$ cat src/rtl/tc_dbuf_drain.sv
// Drain engine for the tensor-core D-tile buffer: reads each output row through the
// buffer's row port and streams it to memory as DW_MEM-bit write beats.
module tc_dbuf_drain #(
    parameter int unsigned M       = 16,
    parameter int unsigned N       = 16,
    parameter int unsigned DW_DATA = 32,
    parameter int unsigned DW_MEM  = 512,
    parameter int unsigned DW_COL  = 4,
    parameter int unsigned DW_ADDR = 32
) (
    input  logic                   clk,
    input  logic                   reset,
    input  logic                   start,
    input  logic [DW_ADDR-1:0]     base_addr,
    output logic                   busy,
    output logic                   done,
    output logic [DW_COL-1:0]      row_out,
    input  logic [N*DW_DATA-1:0]   D_row_in,
    output logic                   mem_wvalid,
    input  logic                   mem_wready,
    output logic [DW_ADDR-1:0]     mem_waddr,
    output logic [DW_MEM-1:0]      mem_wdata,
    output logic                   mem_wlast
);

    localparam int unsigned ROW_W          = N * DW_DATA;
    localparam int unsigned BEATS          = ROW_W / DW_MEM;
    localparam int unsigned BEAT_W         = (BEATS > 1) ? $clog2(BEATS) : 1;
    localparam int unsigned BYTES_PER_BEAT = DW_MEM / 8;

    localparam logic [DW_COL-1:0] LAST_ROW  = DW_COL'(M - 1);
    localparam logic [BEAT_W-1:0] LAST_BEAT = BEAT_W'(BEATS - 1);

    typedef enum logic [1:0] {
        S_IDLE,
        S_LOAD,
        S_SEND,
        S_DONE
    } state_e;

    state_e              state_q, state_d;
    logic [DW_COL-1:0]   row_q, row_d;
    logic [BEAT_W-1:0]   beat_q, beat_d;
    logic [ROW_W-1:0]    row_reg_q, row_reg_d;
    logic [DW_ADDR-1:0]  addr_q, addr_d;
    logic [DW_MEM-1:0]   wdata_q, wdata_d;
    logic                wlast_q, wlast_d;
    logic                wvalid_q;
    logic                busy_q;
    logic                done_q;

    // State register plus registered datapath and outputs.
    always_ff @(posedge clk) begin
        if (reset) begin
            state_q   <= S_IDLE;
            row_q     <= '0;
            beat_q    <= '0;
            row_reg_q <= '0;
            addr_q    <= '0;
            wdata_q   <= '0;
            wlast_q   <= 1'b0;
            wvalid_q  <= 1'b0;
            busy_q    <= 1'b0;
            done_q    <= 1'b0;
        end else begin
            state_q   <= state_d;
            row_q     <= row_d;
            beat_q    <= beat_d;
            row_reg_q <= row_reg_d;
            addr_q    <= addr_d;
            wdata_q   <= wdata_d;
            wlast_q   <= wlast_d;
            wvalid_q  <= (state_d == S_SEND);
            busy_q    <= (state_d != S_IDLE);
            done_q    <= (state_d == S_DONE);
        end
    end

    // Next-state logic. row_reg shifts down one beat per accepted beat so the
    // next beat's data always sits in the low DW_MEM bits.
    always_comb begin
        state_d   = state_q;
        row_d     = row_q;
        beat_d    = beat_q;
        row_reg_d = row_reg_q;
        addr_d    = addr_q;
        wdata_d   = wdata_q;
        wlast_d   = wlast_q;

        case (state_q)
            S_IDLE: begin
                row_d  = '0;
                beat_d = '0;
                if (start) begin
                    addr_d  = base_addr;
                    state_d = S_LOAD;
                end
            end
            S_LOAD: begin
                row_reg_d = D_row_in;
                wdata_d   = D_row_in[DW_MEM-1:0];
                beat_d    = '0;
                wlast_d   = (row_q == LAST_ROW) && (LAST_BEAT == '0);
                state_d   = S_SEND;
            end
            S_SEND: begin
                if (mem_wready) begin
                    addr_d = addr_q + DW_ADDR'(BYTES_PER_BEAT);
                    if (beat_q != LAST_BEAT) begin
                        beat_d    = beat_q + 1'b1;
                        row_reg_d = row_reg_q >> DW_MEM;
                        wdata_d   = row_reg_d[DW_MEM-1:0];
                        wlast_d   = (row_q == LAST_ROW) && (beat_d == LAST_BEAT);
                    end else begin
                        wlast_d = 1'b0;
                        if (row_q != LAST_ROW) begin
                            row_d   = row_q + 1'b1;
                            state_d = S_LOAD;
                        end else begin
                            state_d = S_DONE;
                        end
                    end
                end
            end
            S_DONE: begin
                row_d   = '0;
                state_d = S_IDLE;
            end
            default: begin
                state_d = S_IDLE;
            end
        endcase
    end

    assign busy       = busy_q;
    assign done       = done_q;
    assign row_out    = row_q;
    assign mem_wvalid = wvalid_q;
    assign mem_waddr  = addr_q;
    assign mem_wdata  = wdata_q;
    assign mem_wlast  = wlast_q;

endmodule

$ cat config.mk
export PLATFORM = asap7
export DESIGN_NAME = tc_dbuf_drain
export DESIGN_NICKNAME = d
export VERILOG_FILES = /design/src/rtl/tc_dbuf_drain.sv
export SDC_FILE = /design/constraint.sdc
export NUM_CORES = 1
export LEC_CHECK = 0
export ABC_AREA = 1
export BUFFER_PORTS_ARGS = -buffer_cell BUFx2_ASAP7_75t_R
export CELL_PAD_IN_SITES_DETAIL_PLACEMENT = 1
export CELL_PAD_IN_SITES_GLOBAL_PLACEMENT = 1
export CORE_AREA = 1 1 36.8 37
export CORNER = BC
export CTS_CLUSTER_DIAMETER = 20
export DETAILED_ROUTE_END_ITERATION = 10
export DIE_AREA = 0 0 37.8 38
export PLACE_DENSITY = 0.58
export SYNTH_ARGS = -nofsm -noshare
export SYNTH_HDL_FRONTEND = slang
export SYNTH_SLANG_ARGS = --single-unit
$ cat constraint.sdc
# times in ps, capacitances in fF
create_clock -name clk -period 220 [get_ports clk]
set_input_delay 11 -clock clk [delete_from_list [all_inputs] [get_ports clk]]
set_output_delay 11 -clock clk [all_outputs]
set_load 2 [all_outputs]
==> qor.txt, run 1 <==
Vias in the first global route: 29,511
Critical-path cell list: INVx2 > NOR2x2 > BUFx6f > OA21x2 > OA21x2 > BUFx2
Highest metal used: M6
Cts bufs inserted: 31
Fin crit period: 226 ps
Setup tns final: -8.90 ps
Critical path buffer and inverter count: 3
Setup violations, final: 2
Pwr/cell area: 18,400 mW/mm2
Yosys top cell by area: DFFHQNx1
Largest net degree at the start of global routing: 69
Violated checks: negative hold slack, negative setup slack
Syn Inst Count: 2,563
Die area: 0.00144 mm2
H-Tree Depth: 1
Final hold vios: 404
Worst R2R Path Depth: 6
Peak supply drop: 7.74 mV
Asr flop ratio synth: 0%
Final Cycle Share: 103%
Latest clock arrival within the worst-skew pair: 85 ps
Hold WC Path Type: input pin to flip-flop
Max-cap violations: 0
Clk pin slew, worst setup/hold paths: 19 ps
Reg-to-reg endpoint: mem_wdata[504]
Share of the synthesized area in the top cell type: 48.9%
CP max-delay cell: DFFHQNx1
Crit end category: flip-flop
Count of input and output buffers: 1,099
Worst path depth: 6
Mapped Avg Cell Area: 0.129 um2
Max incr delay on CP: 44 ps
IO Pins: 1,100
Main synth FF type: DFFHQNx1
Core Rows: 133
Post-route insts no fill: 5,706
Pleak: 356 nW
R2r setup slk: -6 ps
Setup crit end: mem_wdata[504]
Gr usage total: 10.7%
Initial core utilization: 25.7%
Routed wire length: 15,500 um
Worst rel slew slack: 48.6%
WP data arrival: 298 ps
Nets: 5,898
Register area share after synthesis: 48.9%
M4 routed WL: 1910 um
Worst path top cell family by delay: compound AO/OA/AOI/OAI gates
Count leader, synth: OA21x2
Placed Cells: 3,901
Synth warn: 1
Residual DRC: 0
Top post-synthesis cells by area: DFFHQNx1 49%, OA21x2 33%, INVx1 7.4%, BUFx2 3.3%, NAND2x1 1.4%
Post-synthesis cell area: 330 um2
PnR worst setup slack: -6.04 ps
Via/cell ratio: 6.35
Drt wl/cell: 2.72 um
RR Startpoint: state_q[1]
#FFs+latches synth: 554
Routed wl M3: 7400 um
Placeable Area: 0.00128 mm2
Startpoint types: flip-flop
Die height: 38 um
Die extent in x: 37.8 um
Post-synth cell types: 32
Max Freq: 4.42 GHz
Ant diodes: 0
Most used cell, CP: OA21x2
DR iter-0 viols: 415
P&R area growth vs syn: 69.2%
First-pass GRT wire length: 18,700 um
WS Path Type: flip-flop to flip-flop
Max Root-Sink Buffers: 3
Worst-margin pin slew: 165 ps
Final ANT Viol Nets: 0
GP Congestion: 0.593
DP HPWL: 10,300 um
Slew Limit Fails: 0
Post-Syn Nets: 3,111
Vias after detailed routing: 36,261
CTS tree: done
Clock skew: 9.99 ps
Worst path required time: 292 ps
Grt total ovfl: 0
Worst Path Max Fanout: 65
Root Buffer Master: BUFx8
Clk sinks: 554
Commonest cells post-synth: 1,056 x OA21x2, 561 x INVx1, 554 x DFFHQNx1, 151 x BUFx2, 51 x NAND2x1
Total power: 10.3 mW
Worst Setup SP: state_q[1]
Final Hold Slack: -35.9 ps
Run status: finished, violations left
Layout cell share with drive strength beyond 1: 76.1%
Wire length on M2: 5330 um
Detailed Routing Iterations Pass 1: 4
==> worst min path at each step <==
| stage | start | end | slack (ps) | cells after the start |
|---|---|---|---|---|
| floorplan | base_addr[22] | mem_waddr[22] | 14 | 2 |
| global placement | D_row_in[3] | mem_wdata[3] | 28 | 2 |
| CTS | D_row_in[381] | mem_wdata[381] | -68 | 2 |
| finish | D_row_in[309] | mem_wdata[309] | -36 | 4 |
| global route | D_row_in[290] | mem_wdata[290] | -44 | 4 |
| detailed placement | D_row_in[314] | mem_wdata[314] | 28 | 2 |
==> cell usage in the layout, fill, tap and decap left out, types with 3 or more instances in the layout <==
cell type	count
BUFx16f	28
BUFx3	52
OAI22x1	3
BUFx24	6
BUFx12	6
INVx2	4
NOR2x2	5
NOR2x1	32
AND3x1	10
AOI211x1	4
OAI21x1	22
AND2x2	8
AOI22x1	3
INVx1	561
AO21x1	18
NAND3x1	5
BUFx6f	39
DFFHQNx1	553
NAND2x2	6
OA211x2	5
BUFx2	2847
BUFx8	3
AOI21x1	17
NAND2x1	51
XOR2x2	6
INVx3	6
OA21x2	1056
INVx5	3
==> through the flow <==
stage	utilization [%]	worst slack (ps)	area (um2)
global placement	32.4	13.7	417
detailed placement	32.4	12.0	417
CTS	38.1	0.0953	489
finish	43.5	-6.04	558
global route	43.5	-7.26	558
floorplan	-	37.8	330
==> worst register-to-register path: cells and delay by family (launching register included) <==
| kind | cells | stage delay [ps] |
|---|---|---|
| AOI/OAI and AO/OA | 2 | 96 |
| DFF | 1 | 44 |
| buffers and inverters | 3 | 52 |
| and+or+nand+nor | 1 | 26 |
==> where the power goes <==
group	switching [mW]	internal, mW
registers	0.103	4.18
clock network	1.49	1.74
logic	1.19	1.57
==> layer usage <==
metal | GRT usage, % | vias to the layer above
M5 | 4.10 | 4
M7 | 0 | -
M3 | 20.3 | 2451
M6 | 0 | 0
M4 | 5.88 | 735
M2 | 22.5 | 19370
M1 | - | 13701
==> kinds of logic after synthesis <==
kind of cell	Yosys count	synth area share [%]
AND/OR/NAND/NOR	121	3.58
XOR/XNOR	6	0.292
flip-flops	554	48.9
buffers and inverters	752	11.9
AO/OA/AOI/OAI	1130	35.3
==> sequential cells by signal, indices dropped and copies added, names as in the netlist <==
signal      flops
done            1
row_out         4
mem_wlast       1
mem_wdata     512
busy            1
mem_wvalid      1
state_q         2
mem_waddr      32
==> what timing repair did <==
item,4_1_cts,5_1_grt
gates resized for setup,0,1
setup buffers,0,4
hold endpoints to repair,554,554
endpoints found under the setup margin,0,2
hold buffers,793,952
==> layout make-up <==
| class | count | area [um2] |
|---|---|---|
| Tap cell | 333 | 9.71 |
| Clock inverter | 10 | 1.15 |
| Fill cell | 9049 | 725 |
| Timing Repair Buffer | 2937 | 218 |
| Inverter | 569 | 25.3 |
| Sequential cell | 554 | 162 |
| Multi-Input combinational cell | 1257 | 129 |
| Clock buffer | 46 | 13.1 |
(Power assumes the default switching activity.)
==> inputs of run 2 (changes only) <==
==> constraint.sdc (replaced) <==
# times in ps, capacitances in fF
create_clock -name clk -period 220 [get_ports clk]
set_input_delay 22 -clock clk [delete_from_list [all_inputs] [get_ports clk]]
set_output_delay 22 -clock clk [all_outputs]
set_load 2 [all_outputs]
==> run 2 against run 1 <==
The run still ends with negative hold slack, negative setup slack unresolved. Utilization decreased by 0.22 points. Fmax rose by 0.33%. Clock-buffer cell count rose by 9. Cell count shrank 0.67%. Non-clock buffer count shrank 42. Register-to-register slack is essentially flat. Combinational power about the same. Wire length is 6.7% lower. Global-route usage up 0.092 points. Hold slack improved by 24 ps. Clock skew decreased by 3.4 ps. Largest power group unchanged.
==> qor.txt, run 2 (synthesis gave the netlist of run 1 again) <==
Worst-margin pin slew: 165 ps (about the same)
Setup tns final: -61.3 ps (was -8.90 ps)
H-Tree Depth: 2 (was 1)
Most frequent cells in the layout: 2,839 x BUFx2, 1,056 x OA21x2, 561 x INVx1 (was 2,847 x BUFx2, 1,056 x OA21x2, 561 x INVx1)
Cts bufs inserted: 34 (was 31)
Core Rows: 133 (unchanged)
Vias in the first global route: 29,675 (was 29,511)
GP Congestion: 0.593 (about the same)
Worst path required time: 285 ps (was 292 ps)
DP HPWL: 10,100 um (was 10,300 um)
Count of input and output buffers: 1,099 (unchanged)
Max-cap violations: 0 (unchanged)
Hold WC Path Type: input pin to flip-flop (unchanged)
Max Freq: 4.44 GHz (was 4.42 GHz)
Fin crit period: 225 ps (was 226 ps)
Vias after detailed routing: 35,390 (was 36,261)
Final hold vios: 186 (was 404)
Violated checks: negative hold slack, negative setup slack (unchanged)
Run status: finished, violations left (unchanged)
Worst Path Max Fanout: 77 (was 65)
Placeable Area: 0.00128 mm2 (unchanged)
Residual DRC: 0 (unchanged)
Detailed Routing Iterations Pass 1: 4 (unchanged)
Pwr/cell area: 18,500 mW/mm2 (was 18,400 mW/mm2)
Crit end category: flip-flop (unchanged)
Die height: 38 um (unchanged)
Largest net degree at the start of global routing: 88 (was 69)
Slew Limit Fails: 0 (unchanged)
Via/cell ratio: 6.24 (was 6.35)
Layout cell share with drive strength beyond 1: 75.9% (was 76.1%)
Root Buffer Master: BUFx8 (unchanged)
P&R area growth vs syn: 68.3% (was 69.2%)
Startpoint types: flip-flop (unchanged)
Routed wire length: 14,500 um (was 15,500 um)
Max reg flops: 512 (unchanged)
Finished Cell Area: 556 um2 (was 558 um2)
Commonest non-fill, non-tap cell in the layout: BUFx2 (unchanged)
Max Root-Sink Buffers: 3 (unchanged)
Clk sinks: 554 (unchanged)
WS Path Type: flip-flop to flip-flop (unchanged)
PnR worst setup slack: -5.29 ps (was -6.04 ps)
Clock skew: 6.58 ps (was 9.99 ps)
Final Hold Slack: -11.8 ps (was -35.9 ps)
Nets: 5,859 (was 5,898)
Die extent in x: 37.8 um (unchanged)
CTS tree: done (unchanged)
First-pass GRT wire length: 18,700 um (about the same)
IO Pins: 1,100 (unchanged)
Final core occ: 43.3% (was 43.5%)
Post-Place Setup Slack: 17.2 ps (was 12.0 ps)
Gr usage total: 10.8% (was 10.7%)
Die area: 0.00144 mm2 (unchanged)
Worst rel slew slack: 48.5% (was 48.6%)
Final ANT Viol Nets: 0 (unchanged)
Setup violations, final: 21 (was 2)
Initial core utilization: 25.7% (unchanged)
Area after DPL: 415 um2 (was 417 um2)
Latest clock arrival within the worst-skew pair: 73 ps (was 85 ps)
WP data arrival: 290 ps (was 298 ps)
DR iter-0 viols: 427 (was 415)
Grt total ovfl: 0 (unchanged)
Pleak: 359 nW (was 356 nW)
Drt wl/cell: 2.55 um (was 2.72 um)
Clk pin slew, worst setup/hold paths: 15 ps (was 19 ps)
Final Cycle Share: 102% (was 103%)
Peak supply drop: 7.90 mV (was 7.74 mV)
Ant diodes: 0 (unchanged)
run 2: cell types whose count changed in the layout (fill, tap and decap cells not counted), moves of 2 or more:
cell and change:
BUFx3 -20, BUFx4f +5, INVx3 -3, BUFx2 -8, BUFx6f -16, BUFx8 +2
INVx5 -2, BUFx16f +4, BUFx12 -2
run 2: power breakdown:
part | total [mW] | internal, mW | switching (mW)
clock network | 3.21 | 1.74 | 1.47
registers | 4.28 | 4.19 | 0.0973
logic | 2.79 | 1.61 | 1.18
run 2: final timing paths:
check                startpoint        endpoint  slack, ps  cells after the start
setup / recovery     state_q[0]   mem_wdata[10]         -5                      6
hold / removal    D_row_in[368]  mem_wdata[368]        -12                      4
setup reg to reg     state_q[0]   mem_wdata[10]         -5                      6
hold reg to reg      row_out[3]      row_out[2]         45                      2
run 2: critical path, stage by stage, from the launching register on:
cell and delay [ps]:
DFFHQNx2 52, NOR2x2 13, BUFx6f 16, BUFx12f 17, OA21x2 36, OA21x2 16
BUFx2 13
run 2: area by class of cell:
| cell class | instances | area [um2] |
|---|---|---|
| fill | 9069 | 728 |
| inverter | 569 | 25.3 |
| clock inverter | 5 | 0.525 |
| tap | 333 | 9.71 |
| sequential | 554 | 162 |
| timing repair buffer | 2895 | 216 |
| multi-input combinational | 1257 | 129 |
| clock buffer | 55 | 13.8 |
run 2: per-stage QoR:
step	hold slack, ps	power [mW]	std cells
after floorplan	25.4	5.66	2563
after global placement	39.1	6.39	3873
after detailed placement	39.2	6.39	3873
after CTS	-47.7	9.88	4722
after global routing	-18.7	10.5	5668
final	-11.8	10.3	5668
run 2: what timing repair did:
action,4_1_cts,5_1_grt
hold endpoints to repair,549,549
setup buffers,0,1
setup endpoints to repair,0,49
gates resized for setup,0,4
hold buffers,789,945
run 2: routing by layer:
| layer | routed length [um] | track usage (%) | up-vias |
|---|---|---|---|
| M7 | 0 | 0 | - |
| M5 | 890 | 4.61 | 2 |
| M2 | 5090 | 21.9 | 18866 |
| M3 | 6710 | 20.2 | 2173 |
| M4 | 1790 | 6.68 | 725 |
| M1 | - | - | 13624 |
| M6 | 0 | 0 | 0 |
==> inputs of run 3 (changes only) <==
--- a/config.mk
+++ b/config.mk
@@ -6,7 +6,7 @@
 export NUM_CORES = 1
 export LEC_CHECK = 0
 export ABC_AREA = 1
-export BUFFER_PORTS_ARGS = -buffer_cell BUFx2_ASAP7_75t_R
+export BUFFER_PORTS_ARGS = -buffer_cell BUFx4_ASAP7_75t_R
 export CELL_PAD_IN_SITES_DETAIL_PLACEMENT = 1
 export CELL_PAD_IN_SITES_GLOBAL_PLACEMENT = 1
 export CORE_AREA = 1 1 36.8 37
@@ -15,6 +15,7 @@
 export DETAILED_ROUTE_END_ITERATION = 10
 export DIE_AREA = 0 0 37.8 38
 export PLACE_DENSITY = 0.58
+export SKIP_LAST_GASP = 1
 export SYNTH_ARGS = -nofsm -noshare
 export SYNTH_HDL_FRONTEND = slang
 export SYNTH_SLANG_ARGS = --single-unit
==> run 3 against run 2 <==
The run still ends with negative hold slack, negative setup slack unresolved. Fmax is 1.6% lower. Sequential cell count stayed put. Global-route usage is 0.30 points higher.
==> qor.txt, run 3 (synthesis gave the netlist of run 1 again) <==
RR Startpoint: state_q[1] (was state_q[0])
Max reg flops: 512 (unchanged)
Startpoint types: flip-flop (unchanged)
Busiest grt layer: M2 (unchanged)
Max Freq: 4.37 GHz (was 4.44 GHz)
WS Path Type: flip-flop to flip-flop (unchanged)
Clock power share: 30.2% (was 31.2%)
Gr usage total: 11.1% (was 10.8%)
Die area: 0.00144 mm2 (unchanged)
Int Pwr: 7.82 mW (was 7.54 mW)
Hold Startpoint: D_row_in[64] (was D_row_in[368])
Cts bufs inserted: 34 (unchanged)
Post-Place Setup Slack: 14.8 ps (was 17.2 ps)
Worst Setup SP: state_q[1] (was state_q[0])
Vias after detailed routing: 35,778 (was 35,390)
Max Root-Sink Buffers: 3 (unchanged)
Drt wl/cell: 2.68 um (was 2.55 um)
Worst path required time: 283 ps (was 285 ps)
Die height: 38 um (unchanged)
Largest net degree at the start of global routing: 64 (was 88)
Violated checks: negative hold slack, negative setup slack (unchanged)
Setup violations, final: 39 (was 21)
Clk pin slew, worst setup/hold paths: 17 ps (was 15 ps)
Final core occ: 45.8% (was 43.3%)
GP Congestion: 0.591 (was 0.593)
Clk sinks: 554 (unchanged)
Via/cell ratio: 6.30 (was 6.24)
Logic gate share of total power: 29.3% (was 27.2%)
Peak supply drop: 7.14 mV (was 7.90 mV)
CTS tree: done (unchanged)
Crit end category: flip-flop (unchanged)
DP HPWL: 10,400 um (was 10,100 um)
Pwr/cell area: 18,000 mW/mm2 (was 18,500 mW/mm2)
H-Tree Depth: 2 (unchanged)
Sw Ratio: 26.2% (was 26.7%)
Core Rows: 133 (unchanged)
Commonest non-fill, non-tap cell in the layout: BUFx2 (unchanged)
Residual DRC: 0 (unchanged)
Detailed Routing Iterations Pass 1: 4 (unchanged)
Final Cycle Share: 104% (was 102%)
Layout cell share with drive strength beyond 1: 76.0% (was 75.9%)
Grt total ovfl: 0 (unchanged)
Pleak: 392 nW (was 359 nW)
DR iter-0 viols: 339 (was 427)
Routed wire length: 15,200 um (was 14,500 um)
Initial core utilization: 25.7% (unchanged)
Nets: 5,872 (was 5,859)
Worst-margin pin slew: 119 ps (was 165 ps)
Final ANT Viol Nets: 0 (unchanged)
Most frequent cells in the layout: 1,744 x BUFx2, 1,099 x BUFx4, 1,056 x OA21x2 (was 2,839 x BUFx2, 1,056 x OA21x2, 561 x INVx1)
Die extent in x: 37.8 um (unchanged)
Root Buffer Master: BUFx8 (unchanged)
Ant diodes: 0 (unchanged)
Fin crit period: 229 ps (was 225 ps)
Area after DPL: 446 um2 (was 415 um2)
Worst rel slew slack: 62.7% (was 48.5%)
Vias in the first global route: 29,661 (was 29,675)
Total power: 10.6 mW (was 10.3 mW)
Hold WC Path Type: input pin to flip-flop (unchanged)
Placeable Area: 0.00128 mm2 (unchanged)
Final hold vios: 103 (was 186)
Unrepaired setup endpoints after global routing: yes
Count of input and output buffers: 1,099 (unchanged)
M2 usage: 22.3% (was 21.9%)
Latest clock arrival within the worst-skew pair: 74 ps (was 73 ps)
First-pass GRT wire length: 19,200 um (was 18,700 um)
M4 Usage GRT: 7.27% (was 6.68%)
Max-cap violations: 0 (unchanged)
Clock skew: 8.22 ps (was 6.58 ps)
Run status: finished, violations left (unchanged)
PnR worst setup slack: -9.06 ps (was -5.29 ps)
Worst Path Max Fanout: 36 (was 77)
M3 Resource Use GR: 20.1% (was 20.2%)
IO Pins: 1,100 (unchanged)
Sequential power share: 40.5% (was 41.7%)
WP data arrival: 292 ps (was 290 ps)
P_sw: 2.77 mW (was 2.74 mW)
Final Hold Slack: -9.41 ps (was -11.8 ps)
P&R area growth vs syn: 78.1% (was 68.3%)
Slew Limit Fails: 0 (unchanged)
Finished Cell Area: 588 um2 (was 556 um2)
==> run 3: changes by cell type in the layout (fill, tap and decap cells not counted), sizes merged <==
cell,before,now
BUF,2950,2964
CKINVDC,0,1
INV,574,573
==> run 3: worst max-delay path: stages, from the launching register on <==
cell and delay (ps):
DFFHQNx1 43, INVx2 15, NOR2x2 15, BUFx6f 19, INVx11 6, BUFx6f 22, BUFx6f 24, OA21x2 28
BUFx2 14
==> run 3: area by class of cell <==
class,count,area [um2]
sequential,554,162
inverter,569,25.3
clock buffer,56,13.7
multi-input combinational,1257,129
clock inverter,5,0.714
fill,9009,696
timing repair buffer,2908,248
tap,333,9.71
==> run 3: worst paths after layout <==
kind | endpoint | slack (ps) | cells after the start
worst max register to register | mem_wdata[379] | -9 | 8
worst min register to register | row_out[2] | 46 | 2
worst min-delay path | mem_wdata[64] | -9 | 4
worst max-delay path | mem_wdata[379] | -9 | 8
==> run 3: stage by stage <==
step / setup TNS (ps) / hold WS [ps] / std cells
2_1_floorplan: 0 / 25.4 / 2563
3_3_place_gp: 0 / 44.4 / 3881
3_5_place_dp: 0 / 44.5 / 3881
4_1_cts: 0 / -41.4 / 4732
5_1_grt: -537 / -17.0 / 5682
6_report: -140 / -9.41 / 5682
==> run 3: layer usage <==
layer	routed length (um)	vias to the layer above
M6	0	0
M7	0	-
M3	7090	2268
M4	1870	698
M5	955	4
M1	-	13651
M2	5340	19157
==> run 3: repair_timing <==
action,4_1_cts,5_1_grt
gates resized for setup,0,7
setup buffers,0,2
hold buffers,790,948
setup endpoints to repair,0,71
hold endpoints to repair,553,542
==> run 3: power groups by stage <==
stage          combinational, mW  clock [mW]  sequential [mW]
4_1_cts                     2.66        3.25             4.28
3_5_place_dp                2.30           0             4.40
2_1_floorplan               1.27           0             4.39
6_report                    3.10        3.20             4.29
3_3_place_gp                2.30           0             4.40
5_1_grt                     3.21        3.35             4.29
